===== src/rtl/flag_context_ctrl_pkg.sv =====
// Shared definitions for the flag context controller and the branch unit.
// Latency: none (types, constants and a combinational helper only).
// Backpressure: not applicable.
package flag_context_ctrl_pkg;

    // Controller sequencing states
    typedef enum logic [1:0] {
        ST_IDLE    = 2'd0,
        ST_SAVE    = 2'd1,
        ST_RESTORE = 2'd2
    } state_t;

    // Bit positions inside a {C,N,Z,V} flag vector
    localparam int FLAG_C = 3;
    localparam int FLAG_N = 2;
    localparam int FLAG_Z = 1;
    localparam int FLAG_V = 0;

    // flagCond codes evaluated by the branch unit
    localparam logic [3:0] COND_AL = 4'd0;  // always
    localparam logic [3:0] COND_EQ = 4'd1;  // Z set
    localparam logic [3:0] COND_NE = 4'd2;  // Z clear
    localparam logic [3:0] COND_CS = 4'd3;  // C set
    localparam logic [3:0] COND_CC = 4'd4;  // C clear
    localparam logic [3:0] COND_MI = 4'd5;  // N set
    localparam logic [3:0] COND_PL = 4'd6;  // N clear
    localparam logic [3:0] COND_VS = 4'd7;  // V set
    localparam logic [3:0] COND_VC = 4'd8;  // V clear

    // Evaluate a branch condition against a flag vector
    function automatic logic cond_true(input logic [3:0] cond, input logic [3:0] flags);
        logic res;
        res = 1'b0;
        case (cond)
            COND_AL: res = 1'b1;
            COND_EQ: res = flags[FLAG_Z];
            COND_NE: res = ~flags[FLAG_Z];
            COND_CS: res = flags[FLAG_C];
            COND_CC: res = ~flags[FLAG_C];
            COND_MI: res = flags[FLAG_N];
            COND_PL: res = ~flags[FLAG_N];
            COND_VS: res = flags[FLAG_V];
            COND_VC: res = ~flags[FLAG_V];
            default: res = 1'b0;
        endcase
        return res;
    endfunction

endpackage


===== src/rtl/flag_context_ctrl_lifo.sv =====
// DEPTH x 4 LIFO of flag snapshots with occupancy count and full/empty.
// Latency: push/pop take effect on the clock edge; top-of-stack read is combinational.
// Backpressure: push when full and pop when empty are ignored; the caller flags the error.
module flag_lifo
    import flag_context_ctrl_pkg::*;
#(
    parameter int DEPTH = 4,
    parameter int PTR_W = 2
) (
    input  logic             clk,
    input  logic             rst,
    input  logic             push,
    input  logic             pop,
    input  logic [3:0]       push_dat,
    output logic [3:0]       pop_dat,
    output logic [PTR_W:0]   count,
    output logic             full,
    output logic             empty
);

    localparam logic [PTR_W:0] FULL_CNT = (PTR_W+1)'(DEPTH);
    localparam logic [PTR_W:0] ONE      = (PTR_W+1)'(1);

    logic [3:0]     mem [DEPTH];
    logic [PTR_W:0] top;

    assign full    = (count == FULL_CNT);
    assign empty   = (count == '0);
    assign top     = count - ONE;
    assign pop_dat = mem[top[PTR_W-1:0]];

    // Storage and occupancy; push wins if both are requested
    always_ff @(posedge clk or negedge rst) begin
        if (!rst) begin
            for (int i = 0; i < DEPTH; i++) begin
                mem[i] <= '0;
            end
            count <= '0;
        end else if (push && !full) begin
            mem[count[PTR_W-1:0]] <= push_dat;
            count <= count + ONE;
        end else if (pop && !empty) begin
            count <= top;
        end
    end

endmodule


===== src/rtl/flag_context_ctrl.sv =====
// Saves/restores {C,N,Z,V} across interrupt entry/return and arbitrates the flag register load port.
// Latency: entry acked 1 cycle after request; restored flags land 2 edges after the return request.
// Backpressure: ALU flag writes are refused (alu_stall) during SAVE/RESTORE and must be retried.
module flag_context_ctrl
    import flag_context_ctrl_pkg::*;
#(
    parameter int DEPTH = 4,
    parameter int PTR_W = 2
) (
    input  logic             clk,
    input  logic             rst,
    input  logic             alu_flag_we,
    input  logic [3:0]       flags_cur,
    input  logic             enter_req,
    input  logic             ret_req,
    input  logic             err_clr,
    output logic             enter_ack,
    output logic             ret_ack,
    output logic             flag_ld,
    output logic             flag_rest,
    output logic [3:0]       flags_bk,
    output logic             alu_stall,
    output logic [PTR_W:0]   depth,
    output logic             ovf_err,
    output logic             unf_err
);

    state_t         state;
    state_t         state_nxt;
    logic           go_restore;
    logic           push;
    logic           lifo_full;
    logic           lifo_empty;
    logic [3:0]     lifo_top;
    logic [PTR_W:0] lifo_count;
    logic           rest_ok;
    logic           ovf_set;
    logic           unf_set;

    // Enter has priority; a return is only taken from IDLE when no entry is pending
    assign go_restore = (state == ST_IDLE) && !enter_req && ret_req;
    assign push       = (state == ST_SAVE);
    assign ovf_set    = (state == ST_SAVE) && lifo_full;
    assign unf_set    = go_restore && lifo_empty;
    assign depth      = lifo_count;

    flag_lifo #(
        .DEPTH (DEPTH),
        .PTR_W (PTR_W)
    ) u_lifo (
        .clk      (clk),
        .rst      (rst),
        .push     (push),
        .pop      (go_restore),
        .push_dat (flags_cur),
        .pop_dat  (lifo_top),
        .count    (lifo_count),
        .full     (lifo_full),
        .empty    (lifo_empty)
    );

    // State register
    always_ff @(posedge clk or negedge rst) begin
        if (!rst) begin
            state <= ST_IDLE;
        end else begin
            state <= state_nxt;
        end
    end

    // Next state, load-port arbitration and acks
    always_comb begin
        state_nxt = state;
        flag_ld   = 1'b0;
        flag_rest = 1'b0;
        alu_stall = 1'b0;
        enter_ack = 1'b0;
        ret_ack   = 1'b0;
        case (state)
            ST_IDLE: begin
                // Gate with reset so no load leaks out while reset is held
                flag_ld = alu_flag_we & rst;
                if (enter_req) begin
                    state_nxt = ST_SAVE;
                end else if (ret_req) begin
                    state_nxt = ST_RESTORE;
                end
            end
            ST_SAVE: begin
                alu_stall = alu_flag_we;
                enter_ack = 1'b1;
                state_nxt = ST_IDLE;
            end
            ST_RESTORE: begin
                alu_stall = alu_flag_we;
                flag_rest = rest_ok;
                ret_ack   = 1'b1;
                state_nxt = ST_IDLE;
            end
            default: begin
                state_nxt = ST_IDLE;
            end
        endcase
    end

    // Pop into the backup port on the IDLE->RESTORE edge; hold it otherwise
    always_ff @(posedge clk or negedge rst) begin
        if (!rst) begin
            flags_bk <= '0;
            rest_ok  <= 1'b0;
        end else if (go_restore) begin
            rest_ok <= !lifo_empty;
            if (!lifo_empty) begin
                flags_bk <= lifo_top;
            end
        end
    end

    // Sticky error flags; a new error outranks a simultaneous clear
    always_ff @(posedge clk or negedge rst) begin
        if (!rst) begin
            ovf_err <= 1'b0;
            unf_err <= 1'b0;
        end else begin
            ovf_err <= ovf_set | (ovf_err & ~err_clr);
            unf_err <= unf_set | (unf_err & ~err_clr);
        end
    end

endmodule


===== config.mk =====
export PLATFORM = ihp-sg13g2
export DESIGN_NAME = flag_context_ctrl
export DESIGN_NICKNAME = d
export VERILOG_FILES = /design/src/rtl/flag_context_ctrl_pkg.sv /design/src/rtl/flag_context_ctrl_lifo.sv /design/src/rtl/flag_context_ctrl.sv
export SDC_FILE = /design/constraint.sdc
export NUM_CORES = 1
export LEC_CHECK = 0
export ABC_AREA = 1
export BUFFER_PORTS_ARGS = -buffer_cell sg13g2_buf_4
export CAP_MARGIN = 20
export CORE_MARGIN = 20
export CORE_UTILIZATION = 35
export DETAILED_ROUTE_END_ITERATION = 12
export SKIP_CTS_REPAIR_TIMING = 1
export SLEW_MARGIN = 20
export SYNTH_ARGS = -nofsm -noshare
export SYNTH_HDL_FRONTEND = slang
export SYNTH_SLANG_ARGS = --single-unit

===== constraint.sdc =====
create_clock -name clk -period 1.2 [get_ports clk]
set_clock_uncertainty 0.2 [all_clocks]
set_input_delay 0.3 -clock clk [delete_from_list [all_inputs] [get_ports clk]]
set_output_delay 0.3 -clock clk [all_outputs]
set_load 0.02 [all_outputs]

==> results.toml, run 1 <==
[critical_path]
cp-end-kind = "output pin"
critPathLaunch = "state[1]$_DFFE_PN0P_"
crit_slowest_cell = "dfrbpq_2"
rr_worst_depth = 8
r2r-start = "state[1]$_DFFE_PN0P_"
reg2reg_to = "u_lifo.mem[1]$_DFFE_PN0P_"
rrSetupSlack_ns = 0.07
cp_max_fo = 3
worstPathArrival_ns = 0.73
path_cells = "inv_4 -> nor2_2 -> inv_2 -> a21oi_2 -> buf_8"
crit_path_max_incr_delay_ns = 0.20
crit_type = "flop to output pin"
crit_family = "flip-flops"
crit_required_ns = 0.70
cp_num_buf_inv = 3
start_kind = "flop"

[synth]
synth_compound_area_frac = 0.118
synth_comb_area_leader = "simple AND/OR/NAND/NOR gates"
synth_top_area_cell = "dfrbpq_1"
netlist_area_um2 = 2390
yosysWarnings = 1
ys_top_cells_by_count = "nand2_1, o21ai_1, dfrbpq_1"
synthMuxAreaShare = 0
ys_types = 15
synth_area_leaders = "dfrbpq_1, o21ai_1, nand2_1"
syn_nets = 166
ys_ff_latch = 28
synth-xor-area-share = 0.00607
synth_most_common_cell = "nand2_1"
seq_area_frac_synth = 0.573
yosys.area_share.simple = 0.236
netlist.area_leader.share = 0.573
avgSynthCellArea_um2 = 15.3
synthFlopType = "dfrbpq_1"
syn_inst = 156

[layout]
fillers = 416
nets = 215
fin_util = 0.470
num_antenna_cells = 0
syn_to_final_growth_pct = 27.8
fin_area_um2 = 3060
drive_gt1_frac = 0.291

[worst_hold_path]
min_path_cells = 3
hp-class = "primary input to flop"
hp-start = "enter_req"
worstHoldEndpoint = "state[0]$_DFFE_PN0P_"

[floorplan]
rows = 21
start_util = 0.367
die_y_um = 123
die_w_um = 123
ios = 24
nWellTaps = 0
core_area_um2 = 6520
fp.dieArea_um2 = 15100

[clocking]
ctsHtreeMaxLevel = 2
numCtsBuffers = 5
clk_pin_slew_ns = 0.05
clk_latency_ns = 0.20
cts_buffer_depth = 2
cts-root-buf = "buf_4"
clock_sinks = 28
tritoncts = "built"

[routing]
wl_metal2_um = 2240
drt-initial-drc-count = 46
antenna_left = 0
vias_per_cell = 5.50
metal4WireLength_um = 31
wl_um = 4490
drc = 0
wl_metal3_um = 2210
dr.pass1.iters = 4
wl_per_cell_um = 22.1
via_count = 1116

[sta]
drv_fanout = 0
worst_pin_slew_ns = 0.220
setup_slack_ns = -0.0340
fmax_ghz = 0.810
drv_slew = 0
setup_tns_ns = -0.0670
fin_crit_ns = 1.23
min_period_over_period = 1.03
rsz0062_at_grt = "yes"
hold_viol = 0
setup_viol = 4
slew_headroom = 0.912

[placed_design]
place_ws_ns = -0.0189
place_area_um2 = 2820
io_buffers = 23
dp_hpwl_um = 3510
place_congestion = 0.533

[grt]
grt_max_degree = 9
grt.total_usage = 0.0420
antenna_found_initial = 0
grt_overflow = 0
grt_pass1_wl_um = 7100
grt_pass1_vias = 1217

[pwr]
p_per_area_nw_per_um2 = 1070
p_seq_frac = 0.606
clockPowerShare = 0.107
leakagePower_nw = 229
p_sw_frac = 0.273
combPwrFrac = 0.287
p_total_mw = 3.26
internal_power_mw = 2.37
switchingPower_mw = 0.890
ir_worst_vdd_v = 0.00844

[flow_run]
maxCapViolations = 0

[status]
run_status = "finished with violations"
violations = "setup timing"
-- cells by family after synthesis --
family                    Yosys count
xor gates and xnor gates            1
buffers and inverters              28
and+or+nand+nor                    68
DFF                                28
AOI/OAI and AO/OA                  31
-- per-layer routing --
layer	GRT usage	part of all wire	vias to the layer above
Metal5	0	0	-
Metal2	0.0912	0.50	501
Metal1	-	-	610
Metal4	0	0.0069	0
Metal3	0.0778	0.49	5
-- power groups by stage --
stage               Clock (mW)  Sequential [mW]  Combinational [mW]
floorplan                    0             2.01               0.481
global placement             0             1.98               0.881
detailed placement           0             1.98               0.883
CTS                      0.355             1.97               0.891
global route             0.388             2.00                1.05
finish                   0.348             1.97               0.937
-- worst max-delay path by stage --
stage / slack, ns / end / depth (start not counted)
2_1_floorplan: 0.07 / alu_stall / 4
3_3_place_gp: 0.02 / u_lifo.count[2]$_DFFE_PN0P_ / 3
3_5_place_dp: -0.02 / flags_bk[0]$_DFFE_PN0P_ / 7
4_1_cts: -0.12 / enter_ack / 4
5_1_grt: -0.1 / alu_stall / 5
6_report: -0.03 / alu_stall / 5
-- worst register-to-register path, stage delays in order, from the launching register on --
cell,delay (ns)
dfrbpq_2,0.20
inv_4,0.04
nand2_2,0.08
buf_8,0.10
inv_8,0.03
buf_2,0.09
nand2_2,0.05
buf_2,0.12
o21ai_1,0.09
-- layout make-up --
cell class	instances	area, µm²	area share
multi-input combinational	100	894	0.292
timing repair buffer	42	541	0.177
inverter	28	174	0.0569
sequential	28	1380	0.450
clock buffer	5	72.6	0.0237
-- sequential cells by signal, summed over array words and instances, names as in the netlist --
| name | flops |
|---|---|
| ovf_err | 1 |
| state | 2 |
| u_lifo.mem | 16 |
| rest_ok | 1 |
| unf_err | 1 |
| flags_bk | 4 |
| u_lifo.count | 3 |
-- stage by stage --
stage,hold slack (ns),cells
3_3_place_gp,0.0789,191
2_1_floorplan,0.0679,156
5_1_grt,0.0568,203
6_report,0.0639,203
3_5_place_dp,0.0816,191
4_1_cts,0.0590,196
-- layout by cell type, fill, tap and decap left out, types with 4 or more instances in the layout --
cell type,count
buf_4,25
nor2_1,11
nand2_1,29
buf_1,16
nor2_2,5
nand2_2,13
o21ai_1,29
nor3_1,4
inv_1,24
dfrbpq_1,25
Note: power is estimated with default switching activity, not from simulation.
==> run 2: changes to the inputs <==
--- a/config.mk
+++ b/config.mk
@@ -16,3 +16,4 @@
 export SYNTH_ARGS = -nofsm -noshare
 export SYNTH_HDL_FRONTEND = slang
 export SYNTH_SLANG_ARGS = --single-unit
+export TNS_END_PERCENT = 10
==> results.toml, run 2 (synthesized netlist as in run 1, its figures left out) <==
[floorplan]
die_w_um = 123
core_area_um2 = 6520
fp.dieArea_um2 = 15100
nWellTaps = 0
die_y_um = 123
rows = 21
ios = 24
start_util = 0.367

[layout]
final_common_cell = "nand2_1"
top_register = "u_lifo.mem"
num_antenna_cells = 0
fin_cells = 201
fillers = 414
largest_reg_flops = 16
regArea_um2 = 1380
largestRegisters = "u_lifo.mem: 16 flops, flags_bk: 4 flops, u_lifo.count: 3 flops"
multi_input_area_um2 = 880
syn_to_final_growth_pct = 26.6
fin_util = 0.465
final_cell_mix = "nand2_1, o21ai_1, buf_4, dfrbpq_1, inv_1"
drive_gt1_frac = 0.279
nets = 213
fin_area_um2 = 3030

[clocking]
clk_pin_slew_ns = 0.05
cts-root-buf = "buf_4"
clock_sinks = 28
ctsHtreeMaxLevel = 2
clk_latency_ns = 0.20
numCtsBuffers = 5
tritoncts = "built"
cts_buffer_depth = 2

[critical_path]
crit_required_ns = 0.70
r2r-start = "state[1]$_DFFE_PN0P_"
cp_max_fo = 3
crit_type = "flop to output pin"
critPathLaunch = "state[1]$_DFFE_PN0P_"
crit_path_max_incr_delay_ns = 0.20
path_cells = "inv_4 -> nor2_2 -> inv_2 -> a21oi_2 -> buf_8"
reg2reg_to = "u_lifo.mem[1]$_DFFE_PN0P_"
worstPathArrival_ns = 0.74
start_kind = "flop"
crit_slowest_cell = "dfrbpq_2"
crit_end = "alu_stall"
rr_worst_depth = 8
rrSetupSlack_ns = 0.07
cp-end-kind = "output pin"

[pwr]
leakagePower_nw = 231
p_sw_frac = 0.272
switchingPower_mw = 0.883
clockPowerShare = 0.110
ir_worst_vdd_v = 0.00883
p_total_mw = 3.24
p_per_area_nw_per_um2 = 1070
p_seq_frac = 0.607
combPwrFrac = 0.283
internal_power_mw = 2.36

[grt]
grt_max_degree = 9
grt_util_metal2 = 0.0912
antenna_found_initial = 0
gr-usage-metal3 = 0.0778
busiest_layer = "Metal2"
grt_pass1_wl_um = 7100
grt_util_metal4 = 0
grt_overflow = 0
grt_pass1_vias = 1217
grt.total_usage = 0.0420

[placed_design]
io_buffers = 23
dp.cells = 191
dp_hpwl_um = 3510
place_congestion = 0.533
place_area_um2 = 2820
place_ws_ns = -0.0189

[routing]
via_count = 1109
antenna_left = 0
drt-initial-drc-count = 37
vias_per_cell = 5.52
drc = 0
dr.pass1.iters = 3
wl_per_cell_um = 22.3
wl_um = 4480

[worst_hold_path]
min_path_cells = 3
hp-class = "primary input to flop"

[sta]
drv_slew = 0
setup_viol = 4
fin_crit_ns = 1.24
worst_pin_slew_ns = 0.221
hold_viol = 0
hold_slack_ns = 0.0570
fmax_ghz = 0.808
min_period_over_period = 1.03
drv_fanout = 0
setup_slack_ns = -0.0380
rsz0062_at_grt = "yes"
setup_tns_ns = -0.0730
slew_headroom = 0.912

[flow_run]
maxCapViolations = 0

[status]
run_status = "finished with violations"
violations = "setup timing"
run 2: changes by cell type in the layout (fill, tap and decap cells not counted):
cell,previous run,this run
nand2_2,13,12
nand2_1,29,30
nor3_1,4,5
nor2_2,5,4
nor3_2,2,1
buf_1,16,14
nor2_1,11,12
run 2: per-layer routing:
layer   up-vias  wire, µm
Metal5        -         0
Metal4        0        28
Metal3        7      2240
Metal2      498      2220
Metal1      604         -
run 2: area by class of cell:
type / count / share of cell area
clock buffers: 5 / 0.0240
repair buffers: 40 / 0.174
multi-input cells: 100 / 0.290
inverters: 28 / 0.0575
flip-flops and latches: 28 / 0.454
run 2: power groups by stage:
| stage | Sequential (mW) | Combinational (mW) | Clock (mW) |
|---|---|---|---|
| floorplan | 2.01 | 0.481 | 0 |
| global placement | 1.98 | 0.881 | 0 |
| detailed placement | 1.98 | 0.883 | 0 |
| CTS | 1.97 | 0.891 | 0.355 |
| global route | 2.00 | 1.03 | 0.388 |
| finish | 1.97 | 0.917 | 0.356 |
run 2: worst min path at each step:
stage                          startpoint                         end
3_3_place_gp   u_lifo.mem[11]$_DFFE_PN0P_  u_lifo.mem[11]$_DFFE_PN0P_
2_1_floorplan  u_lifo.mem[12]$_DFFE_PN0P_  u_lifo.mem[12]$_DFFE_PN0P_
5_1_grt                         enter_req        state[0]$_DFFE_PN0P_
4_1_cts                         enter_req        state[0]$_DFFE_PN0P_
3_5_place_dp    u_lifo.mem[7]$_DFFE_PN0P_   u_lifo.mem[7]$_DFFE_PN0P_
6_report                        enter_req        state[0]$_DFFE_PN0P_
run 2: worst max-delay path, delay by kind of cell, from the launching register on:
family	cells	cell delay [ns]
DFF	1	0.20
AOI/OAI and AO/OA	1	0.08
buffers and inverters	3	0.18
and+or+nand+nor	1	0.08
==> run 3: changes to the inputs <==
--- a/config.mk
+++ b/config.mk
@@ -5,15 +5,15 @@
 export SDC_FILE = /design/constraint.sdc
 export NUM_CORES = 1
 export LEC_CHECK = 0
-export ABC_AREA = 1
-export BUFFER_PORTS_ARGS = -buffer_cell sg13g2_buf_4
 export CAP_MARGIN = 20
 export CORE_MARGIN = 20
 export CORE_UTILIZATION = 35
 export DETAILED_ROUTE_END_ITERATION = 12
+export DONT_BUFFER_PORTS = 1
 export SKIP_CTS_REPAIR_TIMING = 1
 export SLEW_MARGIN = 20
 export SYNTH_ARGS = -nofsm -noshare
 export SYNTH_HDL_FRONTEND = slang
+export SYNTH_HIERARCHICAL = 1
 export SYNTH_SLANG_ARGS = --single-unit
 export TNS_END_PERCENT = 10
==> results.toml, run 3 <==
[critical_path]
path_cells = "nor2b_2 -> buf_2 -> o21ai_1 -> inv_2"
r2r-start = "state[0]$_DFFE_PN0P_"
worstPathArrival_ns = 0.75
crit_path_max_incr_delay_ns = 0.20
crit_slowest_cell = "dfrbpq_2"
crit_type = "flop to output pin"
cp-end-kind = "output pin"
cp_max_fo = 4
start_kind = "flop"
crit_required_ns = 0.70
critPathLaunch = "state[0]$_DFFE_PN0P_"

[placed_design]
dp_hpwl_um = 2770
place_congestion = 0.475
io_buffers = 0
place_area_um2 = 2420

[synth]
ys_top_cells_by_count = "dfrbpq_1, mux2_1, inv_1"
ys_types = 25
syn_inst = 100
synth_most_common_cell = "dfrbpq_1"
avgSynthCellArea_um2 = 23.7
yosysWarnings = 4
syn_nets = 110
synth_area_leaders = "dfrbpq_1, mux2_1, mux4_1"
netlist_area_um2 = 2370
ys_ff_latch = 28
netlist.area_leader.share = 0.580
synthFlopType = "dfrbpq_1"
seq_area_frac_synth = 0.580
synth_top_area_cell = "dfrbpq_1"

[sta]
fin_crit_ns = 1.25
fmax_ghz = 0.801
worst_pin_slew_ns = 0.262
hold_viol = 1
slew_headroom = 0.896
setup_viol = 3
drv_slew = 0
rsz0062_at_grt = "yes"
setup_slack_ns = -0.0477
hold_slack_ns = -0.0000764
min_period_over_period = 1.04
drv_fanout = 0

[grt]
grt_overflow = 0
grt.total_usage = 0.0369
grt_max_degree = 30
grt_pass1_wl_um = 5770
antenna_found_initial = 0
grt_pass1_vias = 882

[pwr]
p_sw_frac = 0.219
p_per_area_nw_per_um2 = 1200
p_seq_frac = 0.648
switchingPower_mw = 0.680
clockPowerShare = 0.109
ir_worst_vdd_v = 0.00390
combPwrFrac = 0.243
leakagePower_nw = 260
internal_power_mw = 2.42

[layout]
nets = 130
largestRegisters = "u_lifo/mem: 16 flops, flags_bk: 4 flops, u_lifo/count: 3 flops"
fillers = 383
drive_gt1_frac = 0.237
num_antenna_cells = 0
regArea_um2 = 1380
final_cell_mix = "dfrbpq_1, mux2_1, inv_1"
fin_area_um2 = 2580
final_common_cell = "dfrbpq_1"
multi_input_area_um2 = 918
top_register = "u_lifo/mem"
largest_reg_flops = 16
syn_to_final_growth_pct = 9.05

[clocking]
cts-root-buf = "buf_4"
cts_buffer_depth = 2
clk_pin_slew_ns = 0.05
ctsHtreeMaxLevel = 2
clk_latency_ns = 0.20
tritoncts = "built"
numCtsBuffers = 5
clock_sinks = 28

[routing]
via_count = 796
dr.pass1.iters = 4
antenna_left = 0
wl_per_cell_um = 31.5
drc = 0
vias_per_cell = 6.75
wl_um = 3710
drt-initial-drc-count = 31

[floorplan]
die_w_um = 122
die_y_um = 122
start_util = 0.365
core_area_um2 = 6480
nWellTaps = 0
ios = 24
rows = 21
fp.dieArea_um2 = 14900

[status]
violations = "hold timing, setup timing"
run_status = "finished with violations"

[flow_run]
maxCapViolations = 0

[worst_hold_path]
hp-class = "primary input to asynchronous set/reset pin"
-- run 3: changes by cell type in the layout (fill, tap and decap cells not counted), sizes merged, moves of 3 or more --
| cell | before | now |
|---|---|---|
| a221oi | 0 | 3 |
| o21ai | 29 | 4 |
| inv | 28 | 9 |
| nand2 | 42 | 4 |
| nor2b | 0 | 3 |
| mux4 | 0 | 4 |
| and2 | 0 | 4 |
| nor2 | 16 | 5 |
| buf | 45 | 19 |
| mux2 | 0 | 21 |
-- run 3: worst paths after layout --
| kind | end | slack, ns | depth (start not counted) |
|---|---|---|---|
| min in group clk | unf_err$_DFF_PN0_ | 0.02 | 2 |
| setup / recovery | alu_stall | -0.05 | 4 |
| hold / removal | u_lifo/mem[9]$_DFFE_PN0P_ | -0.00008 | 0 |
| setup reg to reg | u_lifo/mem[11]$_DFFE_PN0P_ | 0 | 6 |
| max in group asynchronous | rest_ok$_DFFE_PN0P_ | 0.32 | 1 |
| hold reg to reg | u_lifo/mem[4]$_DFFE_PN0P_ | 0.12 | 1 |
-- run 3: kinds of logic after synthesis --
kind of cell,after synthesis,synth area share
mux,25,0.225
buf+inv,12,0.0406
simple gates,26,0.110
compound gates,9,0.0437
flops,28,0.580
-- run 3: cell type report --
class                           instances  share of cell area
Multi-Input combinational cell         60               0.356
Timing Repair Buffer                   16              0.0633
Inverter                                9              0.0197
Sequential cell                        28               0.533
Clock buffer                            5              0.0281
-- run 3: layer usage --
metal	wire length (µm)	GRT usage	vias to the layer above
Metal5	0	0	-
Metal1	-	-	418
Metal4	24	0	0
Metal3	1740	0.0616	6
Metal2	1950	0.0889	372
-- run 3: worst max-delay path, delay by kind of cell (launching register included) --
kind	cells	cell delay, ns
AO/OA/AOI/OAI	1	0.10
flip-flops	1	0.20
AND/OR/NAND/NOR	1	0.09
buffers and inverters	2	0.15
-- run 3: stage by stage --
stage | TNS [ns] | power, mW | instances | utilization | worst slack [ns]
2_1_floorplan | 0 | 2.61 | 100 | - | 0.00230
3_3_place_gp | 0 | 2.75 | 109 | 0.373 | 0.0316
3_5_place_dp | 0 | 2.77 | 109 | 0.373 | 0.0449
4_1_cts | -0.462 | 3.11 | 114 | 0.385 | -0.171
5_1_grt | -0.502 | 3.25 | 118 | 0.398 | -0.0937
6_report | -0.0885 | 3.10 | 118 | 0.398 | -0.0477
-- run 3: power groups by stage --
stage | Sequential (mW) | Combinational (mW) | Clock (mW)
floorplan | 2.01 | 0.608 | 0
global placement | 2.02 | 0.730 | 0
detailed placement | 2.03 | 0.736 | 0
CTS | 2.02 | 0.737 | 0.353
global route | 2.05 | 0.816 | 0.376
finish | 2.01 | 0.752 | 0.338
